$ cat src/rtl/pon_tx_queue_scheduler_if.sv
// Signal bundle between the PON TX queue scheduler, the per-queue FWFT TX FIFOs and the GT TX mux.
// master = scheduler side, slave = FIFO/mux side.
interface pon_tx_queue_scheduler_if #(
  parameter int NUM_Q   = 4,
  parameter int LEVEL_W = 12,
  parameter int LEN_W   = 16
);
  localparam int SEL_W = $clog2(NUM_Q);

  logic                     gt_tx_active;
  logic [NUM_Q*LEVEL_W-1:0] q_level;
  logic [NUM_Q-1:0]         q_tvalid;
  logic [NUM_Q-1:0]         q_tlast;
  logic                     tx_tready;
  logic [NUM_Q-1:0]         q_rd_en;
  logic [SEL_W-1:0]         sel_q;
  logic                     busy;
  logic                     frame_done;
  logic [LEN_W-1:0]         frame_len;

  modport master (
    input  gt_tx_active, q_level, q_tvalid, q_tlast, tx_tready,
    output q_rd_en, sel_q, busy, frame_done, frame_len
  );

  modport slave (
    output gt_tx_active, q_level, q_tvalid, q_tlast, tx_tready,
    input  q_rd_en, sel_q, busy, frame_done, frame_len
  );
endinterface

$ cat src/rtl/pon_tx_queue_scheduler.sv
// Frame-granular scheduler sharing the PON upstream GT TX path between NUM_Q FWFT queue FIFOs.
// Define PON_SCHED_STRICT_PRIO_EN for fixed priority (queue 0 highest); default is round-robin.
module pon_tx_queue_scheduler #(
  parameter int NUM_Q     = 4,
  parameter int LEVEL_W   = 12,
  parameter int MIN_LEVEL = 64,
  parameter int IDLE_GAP  = 2,
  parameter int LEN_W     = 16
) (
  input  logic                            clk,
  input  logic                            rst,
  pon_tx_queue_scheduler_if.master        sched_if
);
  localparam int                   SEL_W   = $clog2(NUM_Q);
  localparam int                   GAP_W   = 4;
  localparam logic [SEL_W-1:0]     LAST_Q  = SEL_W'(NUM_Q - 1);
  localparam logic [LEVEL_W-1:0]   MIN_LVL = LEVEL_W'(MIN_LEVEL);
  localparam logic [GAP_W-1:0]     GAP_END = GAP_W'(IDLE_GAP - 1);

  typedef enum logic [1:0] {S_IDLE, S_ARB, S_READ, S_GAP} state_e;

  state_e             state_q, state_d;
  logic [SEL_W-1:0]   grant_idx_q, grant_idx_d;
  logic [SEL_W-1:0]   last_grant_q, last_grant_d;
  logic [LEN_W-1:0]   word_cnt_q, word_cnt_d;
  logic [LEN_W-1:0]   frame_len_q, frame_len_d;
  logic [GAP_W-1:0]   gap_cnt_q, gap_cnt_d;
  logic               frame_done_q, frame_done_d;

  logic [NUM_Q-1:0]   eligible;
  logic [NUM_Q-1:0]   rd_en;
  logic               hit;
  logic [SEL_W-1:0]   pick;
  logic               xfer;
  logic [LEN_W-1:0]   cnt_inc;

  always_comb begin
    for (int i = 0; i < NUM_Q; i++) begin
      eligible[i] = (sched_if.q_level[i*LEVEL_W +: LEVEL_W] >= MIN_LVL) && sched_if.q_tvalid[i];
    end
  end

  // NOTE: every signal written in an always_comb gets a default first; a path that
  // leaves one unassigned would infer a latch.
  always_comb begin
    hit  = 1'b0;
    pick = '0;
`ifdef PON_SCHED_STRICT_PRIO_EN
    for (int i = 0; i < NUM_Q; i++) begin
      if (!hit && eligible[i]) begin
        hit  = 1'b1;
        pick = SEL_W'(i);
      end
    end
`else
    // First pass: indices above last_grant; second pass wraps round to 0..last_grant.
    for (int i = 0; i < NUM_Q; i++) begin
      if (!hit && eligible[i] && (SEL_W'(i) > last_grant_q)) begin
        hit  = 1'b1;
        pick = SEL_W'(i);
      end
    end
    for (int i = 0; i < NUM_Q; i++) begin
      if (!hit && eligible[i] && (SEL_W'(i) <= last_grant_q)) begin
        hit  = 1'b1;
        pick = SEL_W'(i);
      end
    end
`endif
  end

  always_comb begin
    rd_en = '0;
    if (state_q == S_READ) begin
      rd_en[grant_idx_q] = sched_if.tx_tready & sched_if.q_tvalid[grant_idx_q];
    end
  end

  assign xfer    = |rd_en;
  assign cnt_inc = (word_cnt_q == '1) ? word_cnt_q : word_cnt_q + 1'b1;

  always_comb begin
    state_d      = state_q;
    grant_idx_d  = grant_idx_q;
    last_grant_d = last_grant_q;
    word_cnt_d   = word_cnt_q;
    frame_len_d  = frame_len_q;
    gap_cnt_d    = gap_cnt_q;
    frame_done_d = 1'b0;

    unique case (state_q)
      S_IDLE: begin
        if (sched_if.gt_tx_active) state_d = S_ARB;
      end
      S_ARB: begin
        if (!sched_if.gt_tx_active) begin
          state_d = S_IDLE;
        end else if (hit) begin
          grant_idx_d  = pick;
          last_grant_d = pick;
          word_cnt_d   = '0;
          state_d      = S_READ;
        end
      end
      S_READ: begin
        // The window closing mid-frame is deliberately ignored: a frame always runs to TLAST.
        if (xfer) begin
          word_cnt_d = cnt_inc;
          if (sched_if.q_tlast[grant_idx_q]) begin
            frame_done_d = 1'b1;
            frame_len_d  = cnt_inc;
            gap_cnt_d    = '0;
            if (IDLE_GAP == 0) state_d = sched_if.gt_tx_active ? S_ARB : S_IDLE;
            else               state_d = S_GAP;
          end
        end
      end
      S_GAP: begin
        if (gap_cnt_q == GAP_END) state_d = sched_if.gt_tx_active ? S_ARB : S_IDLE;
        else                      gap_cnt_d = gap_cnt_q + 1'b1;
      end
      default: state_d = S_IDLE;
    endcase
  end

  // NOTE: sequential state uses non-blocking assignments so every register samples
  // the pre-edge values, independent of statement order.
  always_ff @(posedge clk) begin
    if (rst) begin
      state_q      <= S_IDLE;
      grant_idx_q  <= '0;
      last_grant_q <= LAST_Q;
      word_cnt_q   <= '0;
      frame_len_q  <= '0;
      gap_cnt_q    <= '0;
      frame_done_q <= 1'b0;
    end else begin
      state_q      <= state_d;
      grant_idx_q  <= grant_idx_d;
      last_grant_q <= last_grant_d;
      word_cnt_q   <= word_cnt_d;
      frame_len_q  <= frame_len_d;
      gap_cnt_q    <= gap_cnt_d;
      frame_done_q <= frame_done_d;
    end
  end

  assign sched_if.q_rd_en    = rd_en;
  assign sched_if.sel_q      = grant_idx_q;
  assign sched_if.busy       = (state_q == S_READ);
  assign sched_if.frame_done = frame_done_q;
  assign sched_if.frame_len  = frame_len_q;
endmodule

$ cat src/flat_wrapper.sv
// flat-port wrapper written by rule: the top's interface ports become plain ports
module pon_tx_queue_scheduler_flat 
#(
  parameter int NUM_Q     = 4,
  parameter int LEVEL_W   = 12,
  parameter int MIN_LEVEL = 64,
  parameter int IDLE_GAP  = 2,
  parameter int LEN_W     = 16
)
  (clk, rst, sched_if_gt_tx_active, sched_if_q_level, sched_if_q_tvalid, sched_if_q_tlast, sched_if_tx_tready, sched_if_q_rd_en, sched_if_sel_q, sched_if_busy, sched_if_frame_done, sched_if_frame_len);
  pon_tx_queue_scheduler_if #(.NUM_Q(NUM_Q), .LEVEL_W(LEVEL_W), .LEN_W(LEN_W)) sched_if_i ();
  input  logic clk;
  input  logic rst;
  input wire logic [$bits(sched_if_i.gt_tx_active)-1:0] sched_if_gt_tx_active;
  input wire logic [$bits(sched_if_i.q_level)-1:0] sched_if_q_level;
  input wire logic [$bits(sched_if_i.q_tvalid)-1:0] sched_if_q_tvalid;
  input wire logic [$bits(sched_if_i.q_tlast)-1:0] sched_if_q_tlast;
  input wire logic [$bits(sched_if_i.tx_tready)-1:0] sched_if_tx_tready;
  output wire logic [$bits(sched_if_i.q_rd_en)-1:0] sched_if_q_rd_en;
  output wire logic [$bits(sched_if_i.sel_q)-1:0] sched_if_sel_q;
  output wire logic [$bits(sched_if_i.busy)-1:0] sched_if_busy;
  output wire logic [$bits(sched_if_i.frame_done)-1:0] sched_if_frame_done;
  output wire logic [$bits(sched_if_i.frame_len)-1:0] sched_if_frame_len;
  assign sched_if_i.gt_tx_active = sched_if_gt_tx_active;
  assign sched_if_i.q_level = sched_if_q_level;
  assign sched_if_i.q_tvalid = sched_if_q_tvalid;
  assign sched_if_i.q_tlast = sched_if_q_tlast;
  assign sched_if_i.tx_tready = sched_if_tx_tready;
  assign sched_if_q_rd_en = sched_if_i.q_rd_en;
  assign sched_if_sel_q = sched_if_i.sel_q;
  assign sched_if_busy = sched_if_i.busy;
  assign sched_if_frame_done = sched_if_i.frame_done;
  assign sched_if_frame_len = sched_if_i.frame_len;
  pon_tx_queue_scheduler #(.NUM_Q(NUM_Q), .LEVEL_W(LEVEL_W), .MIN_LEVEL(MIN_LEVEL), .IDLE_GAP(IDLE_GAP), .LEN_W(LEN_W)) u_core (.clk(clk), .rst(rst), .sched_if(sched_if_i));
endmodule
$ cat config.mk
export PLATFORM = asap7
export DESIGN_NAME = pon_tx_queue_scheduler_flat
export DESIGN_NICKNAME = d
export VERILOG_FILES = /design/src/rtl/pon_tx_queue_scheduler_if.sv /design/src/rtl/pon_tx_queue_scheduler.sv /design/src/flat_wrapper.sv
export SDC_FILE = /design/constraint.sdc
export NUM_CORES = 1
export LEC_CHECK = 0
export ABC_AREA = 1
export BUFFER_PORTS_ARGS = -buffer_cell BUFx2_ASAP7_75t_R
export CORE_MARGIN = 1.5
export CORE_UTILIZATION = 56
export CORNER = TC
export CTS_BUF_LIST = BUFx4_ASAP7_75t_R BUFx8_ASAP7_75t_R
export CTS_CLUSTER_SIZE = 40
export DETAILED_ROUTE_END_ITERATION = 6
export GPL_TIMING_DRIVEN = 0
export PLACE_DENSITY_LB_ADDON = 0.3
export SLEW_MARGIN = 20
export SYNTH_ARGS = -nofsm -noshare
export SYNTH_HDL_FRONTEND = slang
export SYNTH_SLANG_ARGS = --single-unit
$ cat constraint.sdc
# times in ps, capacitances in fF
create_clock -name clk -period 370 [get_ports clk]
set_input_delay 74 -clock clk [delete_from_list [all_inputs] [get_ports clk]]
set_output_delay 74 -clock clk [all_outputs]
set_load 1 [all_outputs]
* Word level (Yosys, flattened, before mapping) *
Index checks and enable logic that the tools add are counted.

storage, ports and cells
  register bits after elaboration = 43
  input bits = 60
  output and inout bits = 24

operators by class
  add/sub/neg operators = 2
  magnitude comparators = 12
  eq/ne operators = 13
  mux-type cells = 39
  bitwise operators = 4
  reduce and logical (&&, ||, !) cells = 33

operators by type and width
  kind                                                                                   number
  16-bit 2-to-1 mux                                                                      4
  12-bit by 7-bit greater-or-equal comparator with 1-bit output (second input constant)  4
  16-bit case mux with 2 select lines                                                    1
  2-bit 2-to-1 mux                                                                       12
  1-bit logical AND                                                                      17
  16-bit by 1-bit adder with 16-bit output (second input constant)                       1
  16-bit == test (second input constant)                                                 1
  4-bit 2-to-1 mux                                                                       4
  1-bit 2-to-1 mux                                                                       13
  2-bit by 1-bit inequality test with 1-bit output (second input constant)               4
  2-bit case mux with 4 select lines                                                     1
  4-bit case mux with 2 select lines                                                     1
  4-bit AND reduction                                                                    2
  1-bit logical NOT                                                                      6
  2-bit inequality test (second input constant)                                          3
  3-bit AND reduction                                                                    2
  5-bit AND reduction                                                                    1
  4-bit by 1-bit adder with 4-bit output (second input constant)                         1
  4-bit bitwise AND                                                                      1
  1-bit binary-select mux with 2-bit select                                              2
  2-bit == test (second input constant)                                                  2
  4-bit by 1-bit == test with 1-bit output (second input constant)                       1
  2-bit > comparator (first input constant)                                              2
  2-bit less-or-equal comparator (first input constant)                                  2
  13 further kinds                                                                       15

* Longest topological paths before layout *
Gate-level depths: netlist of the first run.

  depth in word-level cells = 30
  mapped depth = 10
  gate-level depth less buffers = 10

* Worst setup path before layout of the first run *
No wires, ideal clock.

  path kind = register to output
  from = register u_core.grant_idx_q[1], in the netlist u_core.sched_if.sel_q[1]
  to = output sched_if_q_rd_en[0]
  arrival = 241.7 ps
  required time = 296.0 ps
  slack = 54.3 ps
  cell stages (with the launch flop) = 9
  buffers on the path = 1
  path through = DFFHQNx1 -> INVx4 -> NAND2x2 -> OAI22x1 -> OAI21x1 -> NOR2x2 -> INVx2 -> BUFx3 -> NOR2x1

on the way
  longest elaborated chain between the ends = 6
  elaborated cells between the ends (all ways) = 10
  classes of those cells = order compare (2); mux (5); bitwise (2); reduce/logical (1)

RTL lines
  element                                                                                                                                              line                           source
  from (decl)                                                                                                                                          pon_tx_queue_scheduler.sv:23   logic [SEL_W-1:0] grant_idx_q, grant_idx_d;
  from (signal assigned)                                                                                                                               pon_tx_queue_scheduler.sv:139  grant_idx_q <= grant_idx_d;
  2-bit by 3-bit < comparator with 1-bit output (implied by the code) or 2-bit by 1-bit greater-or-equal comparator with 1-bit output (tied branches)  pon_tx_queue_scheduler.sv:75   rd_en[grant_idx_q] = sched_if.tx_tready & sched_if.q_tvalid[grant_idx_q];
  1-bit logical AND (implied by the code)                                                                                                              pon_tx_queue_scheduler.sv:75
  1-bit 2-to-1 mux (implied by the code)                                                                                                               pon_tx_queue_scheduler.sv:75
  1-bit demux with 2-bit select                                                                                                                        pon_tx_queue_scheduler.sv:75
  4-bit bitwise AND (no source line) (*)                                                                                                               n/a
  4-bit 2-to-1 mux (*)                                                                                                                                 pon_tx_queue_scheduler.sv:74   if (state_q == S_READ) begin
  to (decl)                                                                                                                                            flat_wrapper.sv:19             output wire logic [$bits(sched_if_i.q_rd_en)-1:0] sched_if_q_rd_en;

Every way passes the cells marked *; elsewhere a longest branch is shown, timed or not. The select of a mux whose other input is x is not followed.

* Final worst setup path of the first run *
  from = register u_core.grant_idx_q[1], in the netlist u_core.sched_if.sel_q[1]
  to = output sched_if_q_rd_en[2]

The elaborated chain is that of the path after synthesis.

==> reports/qor.yml, run 1 <==
die_h_um: 11.7
grt_pass1_wl_um: 1300
timing.rr.end: "u_core.sched_if.frame_len[10]$_SDFFE_PP0P_"
dp_hpwl_um: 627
fin_setup_tns_ps: 0
async_reset_ff_frac: 0
grt_max_degree: 14
busiest_layer: "M2"
r2r_start: "u_core.sched_if.sel_q[1]$_SDFFE_PP0P_"
fin_nets: 489
grt_usage: 0.0724
numCtsBuffers: 5
required_ps: 296
dp_slack_ps: 9.77
internal_power_uw: 236
cp_max_fo: 6
swShare: 0.355
min_path_type: "primary input to flip-flop"
vias: 3021
yosys.area_share.simple: 0.318
synth_fa_ha_area_frac: 0
setup_slack_ps: 18.2
power_density_nw_per_um2: 7400
cts_num_sinks: 43
synth_xor_area_frac: 0.0191
yosysMostFrequentCell: "INVx1"
finalSetupViolations: 0
synth_commonest_cells: "59 x INVx1, 43 x DFFHQNx1, 42 x NOR2x1"
synth_ff_type: "DFFHQNx1"
yosys.area.top_type: "DFFHQNx1"
grt_overflow_total: 0
worstSetupPathType: "flip-flop to output pin"
path_clk_slew_ps: 24
clkPwrFrac: 0.211
synth.distinct_cells: 29
relSlewSlack: 0.792
use_m3: 0.138
comb_power_share: 0.345
p_seq_frac: 0.444
n_antenna_cell: 0
drive_gt1_frac: 0.337
initialDrtViolationCount: 55
m2_usage: 0.158
wirelength_um: 775
r2r_slack_ps: 68
worstMarginPinSlew_ps: 66.5
critPathCaptureType: "output pin"
synth.area.top_cells: "DFFHQNx1 30%, AOI21x1 10%, NOR2x1 8.8%"
switchingPower_uw: 130
die_x_um: 11.7
ant_nets: 0
h-tree-depth: 2
netlist.area_leader.share: 0.299
ys_warn_count: 1
multi_input_area_sq_um: 25.0
arrival_ps: 278
dieArea_sq_um: 136
regArea_sq_um: 12.6
vdd_drop_max_mv: 2.31
cp-endpoint: "sched_if_q_rd_en[2]"
crit_start: "u_core.sched_if.sel_q[1]$_SDFFE_PP0P_"
cts_tree: "built"
core_area_sq_um: 71.9
row_count: 31
drv_cap: 0
timing.fmax_mhz: 2840
syn_area_sq_um: 41.9
grt_pass1_vias: 2978
hold_viol: 0
clock_latency_ps: 58
synth-compound-area-share: 0.259
fin_crit_ps: 352
place.gp.congestion: 0.538
ys_seq_elements: 43
firstDrtPassIters: 2
critical_path.startpoint_type: "flip-flop"
fillers: 408
synth_fp_nets: 416
postSynthAreaPerCell_sq_um: 0.118
avgViaCountPerCell: 6.14
skew_ps: 4.54
area_growth_pct: 18.1
reg2reg_depth: 10
slew_viol_final: 0
start_util: 0.583
ys_seq_area_frac: 0.299
clk_path_buf_depth: 2
status: "finished clean"
p_leak_uw: 0.0479
ios: 84
syn_inst: 356
drc: 0
wl_per_cell_um: 1.58
cts_root_buf: "BUFx4"
finalCritPeriodShare: 0.951
rsz0062_at_grt: "false"
synth_comb_area_leader: "simple AND/OR/NAND/NOR gates"
use_m4: 0.0370
place.port_buffers: 58
flip-flops by register name (all words and copies together), names as in the netlist:
register	count
u_core.sched_if.frame_done	1
u_core.last_grant_q	2
u_core.state_q	2
u_core.gap_cnt_q	4
u_core.sched_if.sel_q	2
u_core.sched_if.frame_len	16
u_core.word_cnt_q	16
layer usage:
metal,vias to the layer above,routed length [um]
M1,1277,-
M6,0,0
M2,1555,299
M7,-,0
M3,164,351
M4,25,98
M5,0,25
power by group through the flow:
stage	clock [uW]	combinational (uW)	sequential (uW)
6_report	77.2	126	163
5_1_grt	81.8	133	163
4_1_cts	77.6	127	163
3_5_place_dp	0	122	169
3_3_place_gp	0	121	168
2_1_floorplan	0	100	168
placed cells by master, fill, tap and decap left out, types with 15 or more instances in the layout:
| cell type | Yosys | final |
|---|---|---|
| NAND2x1 | 31 | 31 |
| OA21x2 | 20 | 20 |
| AND2x2 | 16 | 16 |
| NAND3x1 | 20 | 20 |
| AOI21x1 | 37 | 37 |
| NOR2x1 | 42 | 42 |
| AO21x1 | 19 | 19 |
| OAI21x1 | 15 | 15 |
| DFFHQNx1 | 43 | 41 |
| INVx1 | 59 | 59 |
| BUFx2 | 6 | 62 |
area by class of cell:
cell class / instances / area share
Clock inverter: 2 / 0.00295
Clock buffer: 6 / 0.0124
Inverter: 65 / 0.0613
Sequential cell: 43 / 0.254
Tap cell: 62 / 0.0365
Timing Repair Buffer: 67 / 0.102
Buffer: 12 / 0.0265
Multi-Input combinational cell: 235 / 0.505
worst min-delay path by stage:
stage,startpoint,endpoint,depth (start not counted)
finish,sched_if_gt_tx_active,u_core.state_q[0]$_SDFFE_PP0P_,3
CTS,sched_if_gt_tx_active,u_core.state_q[0]$_SDFFE_PP0P_,3
floorplan,u_core.sched_if.frame_len[10]$_SDFFE_PP0P_,u_core.sched_if.frame_len[10]$_SDFFE_PP0P_,1
global route,sched_if_gt_tx_active,u_core.state_q[0]$_SDFFE_PP0P_,3
global placement,u_core.sched_if.frame_len[10]$_SDFFE_PP0P_,u_core.sched_if.frame_len[10]$_SDFFE_PP0P_,1
detailed placement,u_core.sched_if.frame_len[10]$_SDFFE_PP0P_,u_core.sched_if.frame_len[10]$_SDFFE_PP0P_,1
through the flow:
| step | utilization | total power, uW | instance area (sq um) | hold slack, ps | std cells |
|---|---|---|---|---|---|
| 2_1_floorplan | - | 268 | 41.9 | 56.3 | 356 |
| 3_3_place_gp | 0.667 | 290 | 48.0 | 58.3 | 476 |
| 3_5_place_dp | 0.667 | 291 | 48.0 | 59.3 | 476 |
| 4_1_cts | 0.690 | 367 | 49.6 | 41.7 | 491 |
| 5_1_grt | 0.689 | 378 | 49.5 | 41.7 | 492 |
| 6_report | 0.689 | 366 | 49.5 | 41.8 | 492 |
critical path, cell delays in order, from the launching register on:
cell and delay [ps]:
DFFHQNx2 80, NAND2x1 30, OAI22x1 16, OAI21x1 25, NOR2x2 20, INVx4 15, NOR2x1 12, BUFx2 20
what timing repair did:
action	4_1_cts	5_1_grt
pin swaps	5	4
setup buffers	7	2
gates resized for setup	9	0
endpoints found under the setup margin	4	4
hold buffers	0	0
logic make-up after synthesis:
kind of cell    Yosys count
xor+xnor                  5
flops                    43
buf+inv                  78
simple gates            132
compound gates           98
Power figures use the tool's default switching activity.
==> inputs of run 2 (changes only) <==
--- a/config.mk
+++ b/config.mk
@@ -14,6 +14,7 @@
 export CTS_CLUSTER_SIZE = 40
 export DETAILED_ROUTE_END_ITERATION = 6
 export GPL_TIMING_DRIVEN = 0
+export MAX_ROUTING_LAYER = M5
 export PLACE_DENSITY_LB_ADDON = 0.3
 export SLEW_MARGIN = 20
 export SYNTH_ARGS = -nofsm -noshare
==> run 2 against run 1 <==
Compared with the run above:
- register-to-register slack is essentially flat
- worst setup slack better by 0.62 ps
- non-clock buffer count unchanged
- critical path depth stayed put
- core utilization unchanged
- clock skew hardly changed
- sequential cell count unchanged
- largest cell class unchanged
- highest routed layer unchanged
==> reports/qor.yml, run 2 (synthesized netlist as in run 1, its figures left out) <==
clkPwrFrac: 0.211
grt_pass1_vias: 3001
power_density_nw_per_um2: 7390
hold_viol: 0
grt_max_degree: 14
drc: 0
critPathCaptureType: "output pin"
n_antenna_cell: 0
stdcell_count: 492
cts_tree: "built"
place.gp.congestion: 0.572
numCtsBuffers: 5
internal_power_uw: 236
row_count: 31
slew_viol_final: 0
die_h_um: 11.7
wirelength_um: 775
relSlewSlack: 0.791
cts_root_buf: "BUFx4"
timing.fmax_mhz: 2850
drv_cap: 0
comb_power_share: 0.345
cts_num_sinks: 43
postLayoutCellArea_sq_um: 49.5
dp_hpwl_um: 627
finalCritPeriodShare: 0.949
firstDrtPassIters: 2
fin_setup_tns_ps: 0
vias: 3011
cp_max_fo: 6
swShare: 0.355
core_area_sq_um: 71.9
start_util: 0.583
drive_gt1_frac: 0.337
die_x_um: 11.7
switchingPower_uw: 130
fin_nets: 489
initialDrtViolationCount: 47
grt_pass1_wl_um: 1300
placed_cell_area_sq_um: 48.0
worstMarginPinSlew_ps: 66.7
h-tree-depth: 2
grt_usage: 0.0941
p_seq_frac: 0.444
fillers: 408
fin_crit_ps: 351
rsz0062_at_grt: "false"
skew_ps: 4.55
path_clk_slew_ps: 24
dieArea_sq_um: 136
dp_cells: 476
clk_path_buf_depth: 2
most-common-layout-cells: "62 x BUFx2, 59 x INVx1, 42 x NOR2x1, 41 x DFFHQNx1, 37 x AOI21x1"
avgViaCountPerCell: 6.12
status: "finished clean"
min_path_type: "primary input to flip-flop"
ios: 84
ant_nets: 0
vdd_drop_max_mv: 2.31
place.port_buffers: 58
final_common_cell: "BUFx2"
grt_overflow_total: 0
p_leak_uw: 0.0479
worstSetupPathType: "flip-flop to output pin"
finalSetupViolations: 0
area_growth_pct: 18.1
arrival_ps: 277
clock_latency_ps: 58
critical_path.startpoint_type: "flip-flop"
wl_per_cell_um: 1.58
required_ps: 296
## run 2: power groups by stage
stage | Combinational [uW] | Sequential, uW | Clock [uW]
global route | 133 | 163 | 81.7
CTS | 127 | 163 | 77.6
detailed placement | 122 | 169 | 0
floorplan | 100 | 168 | 0
global placement | 121 | 168 | 0
finish | 126 | 163 | 77.1
## run 2: final timing paths
check	cells after the start	slack, ps	endpoint	startpoint
max	7	19	sched_if_q_rd_en[2]	u_core.sched_if.sel_q[1]$_SDFFE_PP0P_
min	3	42	u_core.state_q[0]$_SDFFE_PP0P_	sched_if_gt_tx_active
max reg2reg	10	69	u_core.sched_if.frame_len[10]$_SDFFE_PP0P_	u_core.sched_if.sel_q[1]$_SDFFE_PP0P_
min reg2reg	1	59	u_core.sched_if.frame_len[10]$_SDFFE_PP0P_	u_core.sched_if.frame_len[10]$_SDFFE_PP0P_
## run 2: cell type report
cell class	count	area [sq um]	share of cell area
clock buffers	6	0.612	0.0124
multi-input cells	235	25.0	0.505
repair buffers	67	5.04	0.102
flip-flops and latches	43	12.6	0.254
clock inverters	2	0.146	0.00295
well taps	62	1.81	0.0365
inverters	65	3.03	0.0613
plain buffers	12	1.31	0.0265
## run 2: worst max-delay path: stages (launching register included)
cell and delay [ps]:
DFFHQNx2 80, NAND2x1 30, OAI22x1 16, OAI21x1 25, NOR2x2 20, INVx4 15, NOR2x1 12, BUFx2 20
## run 2: stage by stage
step / setup slack [ps] / hold slack, ps / power (uW) / util
floorplan: 54.3 / 56.3 / 268 / -
global placement: 11.4 / 58.3 / 290 / 0.667
detailed placement: 9.69 / 59.3 / 291 / 0.667
CTS: 0.826 / 41.7 / 367 / 0.690
global route: 7.08 / 41.7 / 378 / 0.689
finish: 18.8 / 41.8 / 366 / 0.689
## run 2: timing repair
item | CTS | global route
hold endpoints to repair | 0 | 0
pin swaps | 5 | 4
setup buffers | 7 | 2
gates cloned | 0 | 0
hold buffers | 0 | 0
setup endpoints to repair | 4 | 4
gates resized for setup | 9 | 0
## run 2: per-layer routing
metal  routed length (um)  vias to the layer above  global-route usage
M5                     24                        0              0.0212
M1                      -                     1277                   -
M6                      0                        0                   -
M4                     93                       25              0.0332
M3                    353                      158               0.138
M2                    304                     1551               0.161
M7                      0                        -                   -
==> inputs of run 3 (changes only) <==
--- a/config.mk
+++ b/config.mk
@@ -8,9 +8,9 @@
 export ABC_AREA = 1
 export BUFFER_PORTS_ARGS = -buffer_cell BUFx2_ASAP7_75t_R
 export CORE_MARGIN = 1.5
-export CORE_UTILIZATION = 56
+export CORE_UTILIZATION = 54
 export CORNER = TC
-export CTS_BUF_LIST = BUFx4_ASAP7_75t_R BUFx8_ASAP7_75t_R
+export CTS_BUF_LIST = BUFx16f_ASAP7_75t_R
 export CTS_CLUSTER_SIZE = 40
 export DETAILED_ROUTE_END_ITERATION = 6
 export GPL_TIMING_DRIVEN = 0
==> run 3 against run 2 <==
Compared with the run above:
- final area up 2.2%
- critical path type unchanged
- total power up 26%
- critical endpoint is now sched_if_q_rd_en[0]
- sequential share of layout area down 0.56 points
- sequential cell count unchanged
- highest routed layer unchanged
- largest power group is now clock
- die area up 2.7%
- register-to-register slack about the same
- fmax down 3.1%
- first-iteration DRC count down 13%
==> reports/qor.yml, run 3 (synthesized netlist as in run 1, its figures left out) <==
place.gp.congestion: 0.579
cts_num_sinks: 43
internal_power_uw: 320
clk_path_buf_depth: 2
p_seq_frac: 0.360
drv_cap: 0
ios: 84
core_area_sq_um: 75.6
reg2reg_depth: 11
cp_cell_sequence: "INVx4 -> NAND2x2 -> OAI22x1 -> OAI21x1 -> NOR2x2 -> INVx3 -> BUFx12f -> NOR2x1 -> BUFx2"
p_leak_uw: 0.0498
whs_endpoint: "u_core.sched_if.frame_len[10]$_SDFFE_PP0P_"
cp_slowest_stage_delay_ps: 72
placed_cell_area_sq_um: 48.0
cp_slowest_cell: "DFFHQNx2"
multi_input_area_sq_um: 25.0
hold_viol: 0
fin_nets: 485
critPathCaptureType: "output pin"
clock_latency_ps: 41
stdcell_count: 490
wirelength_um: 787
wl_m2_um: 332
cp_max_fo: 10
status: "finished clean"
grt_usage: 0.0936
critPathTopFamily: "buffers and inverters"
worstSetupPathType: "flip-flop to output pin"
vdd_drop_max_mv: 2.83
slew_viol_final: 0
r2r_slack_ps: 70
wl_per_cell_um: 1.61
fin_setup_tns_ps: 0
ant_nets: 0
skew_ps: 3.07
switchingPower_uw: 140
comb_power_share: 0.273
avgViaCountPerCell: 6.11
min_path_type: "flip-flop to flip-flop"
swShare: 0.305
path_clk_slew_ps: 11
start_util: 0.555
relSlewSlack: 0.789
cts_root_buf: "BUFx16f"
wl_m3_um: 360
total_power_uw: 460
initialDrtViolationCount: 41
finalSetupViolations: 0
numCtsBuffers: 5
dieArea_sq_um: 139
firstDrtPassIters: 4
vias: 2992
final_common_cell: "BUFx2"
place.port_buffers: 58
grt_pass1_wl_um: 1310
required_ps: 296
fin_crit_ps: 362
grt_max_degree: 14
die_x_um: 11.8
clkPwrFrac: 0.367
regArea_sq_um: 12.6
row_count: 32
finalCritPeriodShare: 0.979
area_growth_pct: 20.7
drive_gt1_frac: 0.329
dr_wl_m4_um: 73
power_density_nw_per_um2: 9080
drc: 0
n_antenna_cell: 0
crit_buf_inv: 4
timing.rr.end: "u_core.sched_if.frame_len[10]$_SDFFE_PP0P_"
postCtsHoldBufs: 0
worstHoldStart: "u_core.sched_if.frame_len[10]$_SDFFE_PP0P_"
arrival_ps: 288
whs_path_depth: 1
postLayoutCellArea_sq_um: 50.6
timing.hold.ws_ps: 59.5
r2r_start: "u_core.sched_if.sel_q[0]$_SDFFE_PP0P_"
worstMarginPinSlew_ps: 67.5
die_h_um: 11.8
h-tree-depth: 2
dp_cells: 478
dp_hpwl_um: 637
cts_tree: "built"
grt_pass1_vias: 2993
critical_path.startpoint_type: "flip-flop"
timing.fmax_mhz: 2760
grt_overflow_total: 0
most-common-layout-cells: "64 x BUFx2, 60 x INVx1, 42 x NOR2x1, 41 x DFFHQNx1, 37 x AOI21x1"
fillers: 419
cp.depth: 9
-- run 3: cell types whose count changed in the layout (fill, tap and decap cells not counted), sizes merged --
cell / change
BUF: -4
-- run 3: area by class of cell --
class	instances	share of cell area
buffer	13	0.0311
clock buffer	6	0.0380
clock inverter	2	0.00202
inverter	65	0.0596
multi-input combinational	235	0.494
sequential	43	0.248
tap	64	0.0369
timing repair buffer	62	0.0905
-- run 3: metal layers --
layer,vias up,track usage,share of wire
M7,-,-,0
M6,0,-,0
M5,0,0.0188,0.025
M4,19,0.0310,0.093
M3,136,0.140,0.46
M2,1568,0.162,0.42
M1,1269,-,-
-- run 3: power by group through the flow --
stage / Clock, uW / Combinational, uW / Sequential [uW]
2_1_floorplan: 0 / 100 / 168
3_3_place_gp: 0 / 121 / 168
3_5_place_dp: 0 / 122 / 169
4_1_cts: 170 / 124 / 165
5_1_grt: 174 / 132 / 166
6_report: 169 / 126 / 165
-- run 3: per-stage QoR --
stage / setup slack, ps / utilization
final: 7.71 / 0.670
after global routing: -0.605 / 0.670
after CTS: 2.78 / 0.666
after detailed placement: 8.11 / 0.635
after global placement: 10.4 / 0.635
after floorplan: 54.3 / -
-- run 3: what timing repair did --
| action | 4_1_cts | 5_1_grt |
|---|---|---|
| setup buffers | 2 | 2 |
| resized for setup | 5 | 1 |
| endpoints found under the setup margin | 4 | 4 |
| pin swaps | 1 | 1 |
-- run 3: worst max path at each step --
stage                           to  slack, ps                                   from
2_1_floorplan  sched_if_q_rd_en[0]         54  u_core.sched_if.sel_q[1]$_SDFFE_PP0P_
3_3_place_gp   sched_if_q_rd_en[0]         10  u_core.sched_if.sel_q[0]$_SDFFE_PP0P_
3_5_place_dp   sched_if_q_rd_en[3]          8  u_core.sched_if.sel_q[1]$_SDFFE_PP0P_
4_1_cts        sched_if_q_rd_en[0]          3  u_core.sched_if.sel_q[1]$_SDFFE_PP0P_
5_1_grt        sched_if_q_rd_en[2]       -0.6  u_core.sched_if.sel_q[1]$_SDFFE_PP0P_
6_report       sched_if_q_rd_en[0]          8  u_core.sched_if.sel_q[0]$_SDFFE_PP0P_
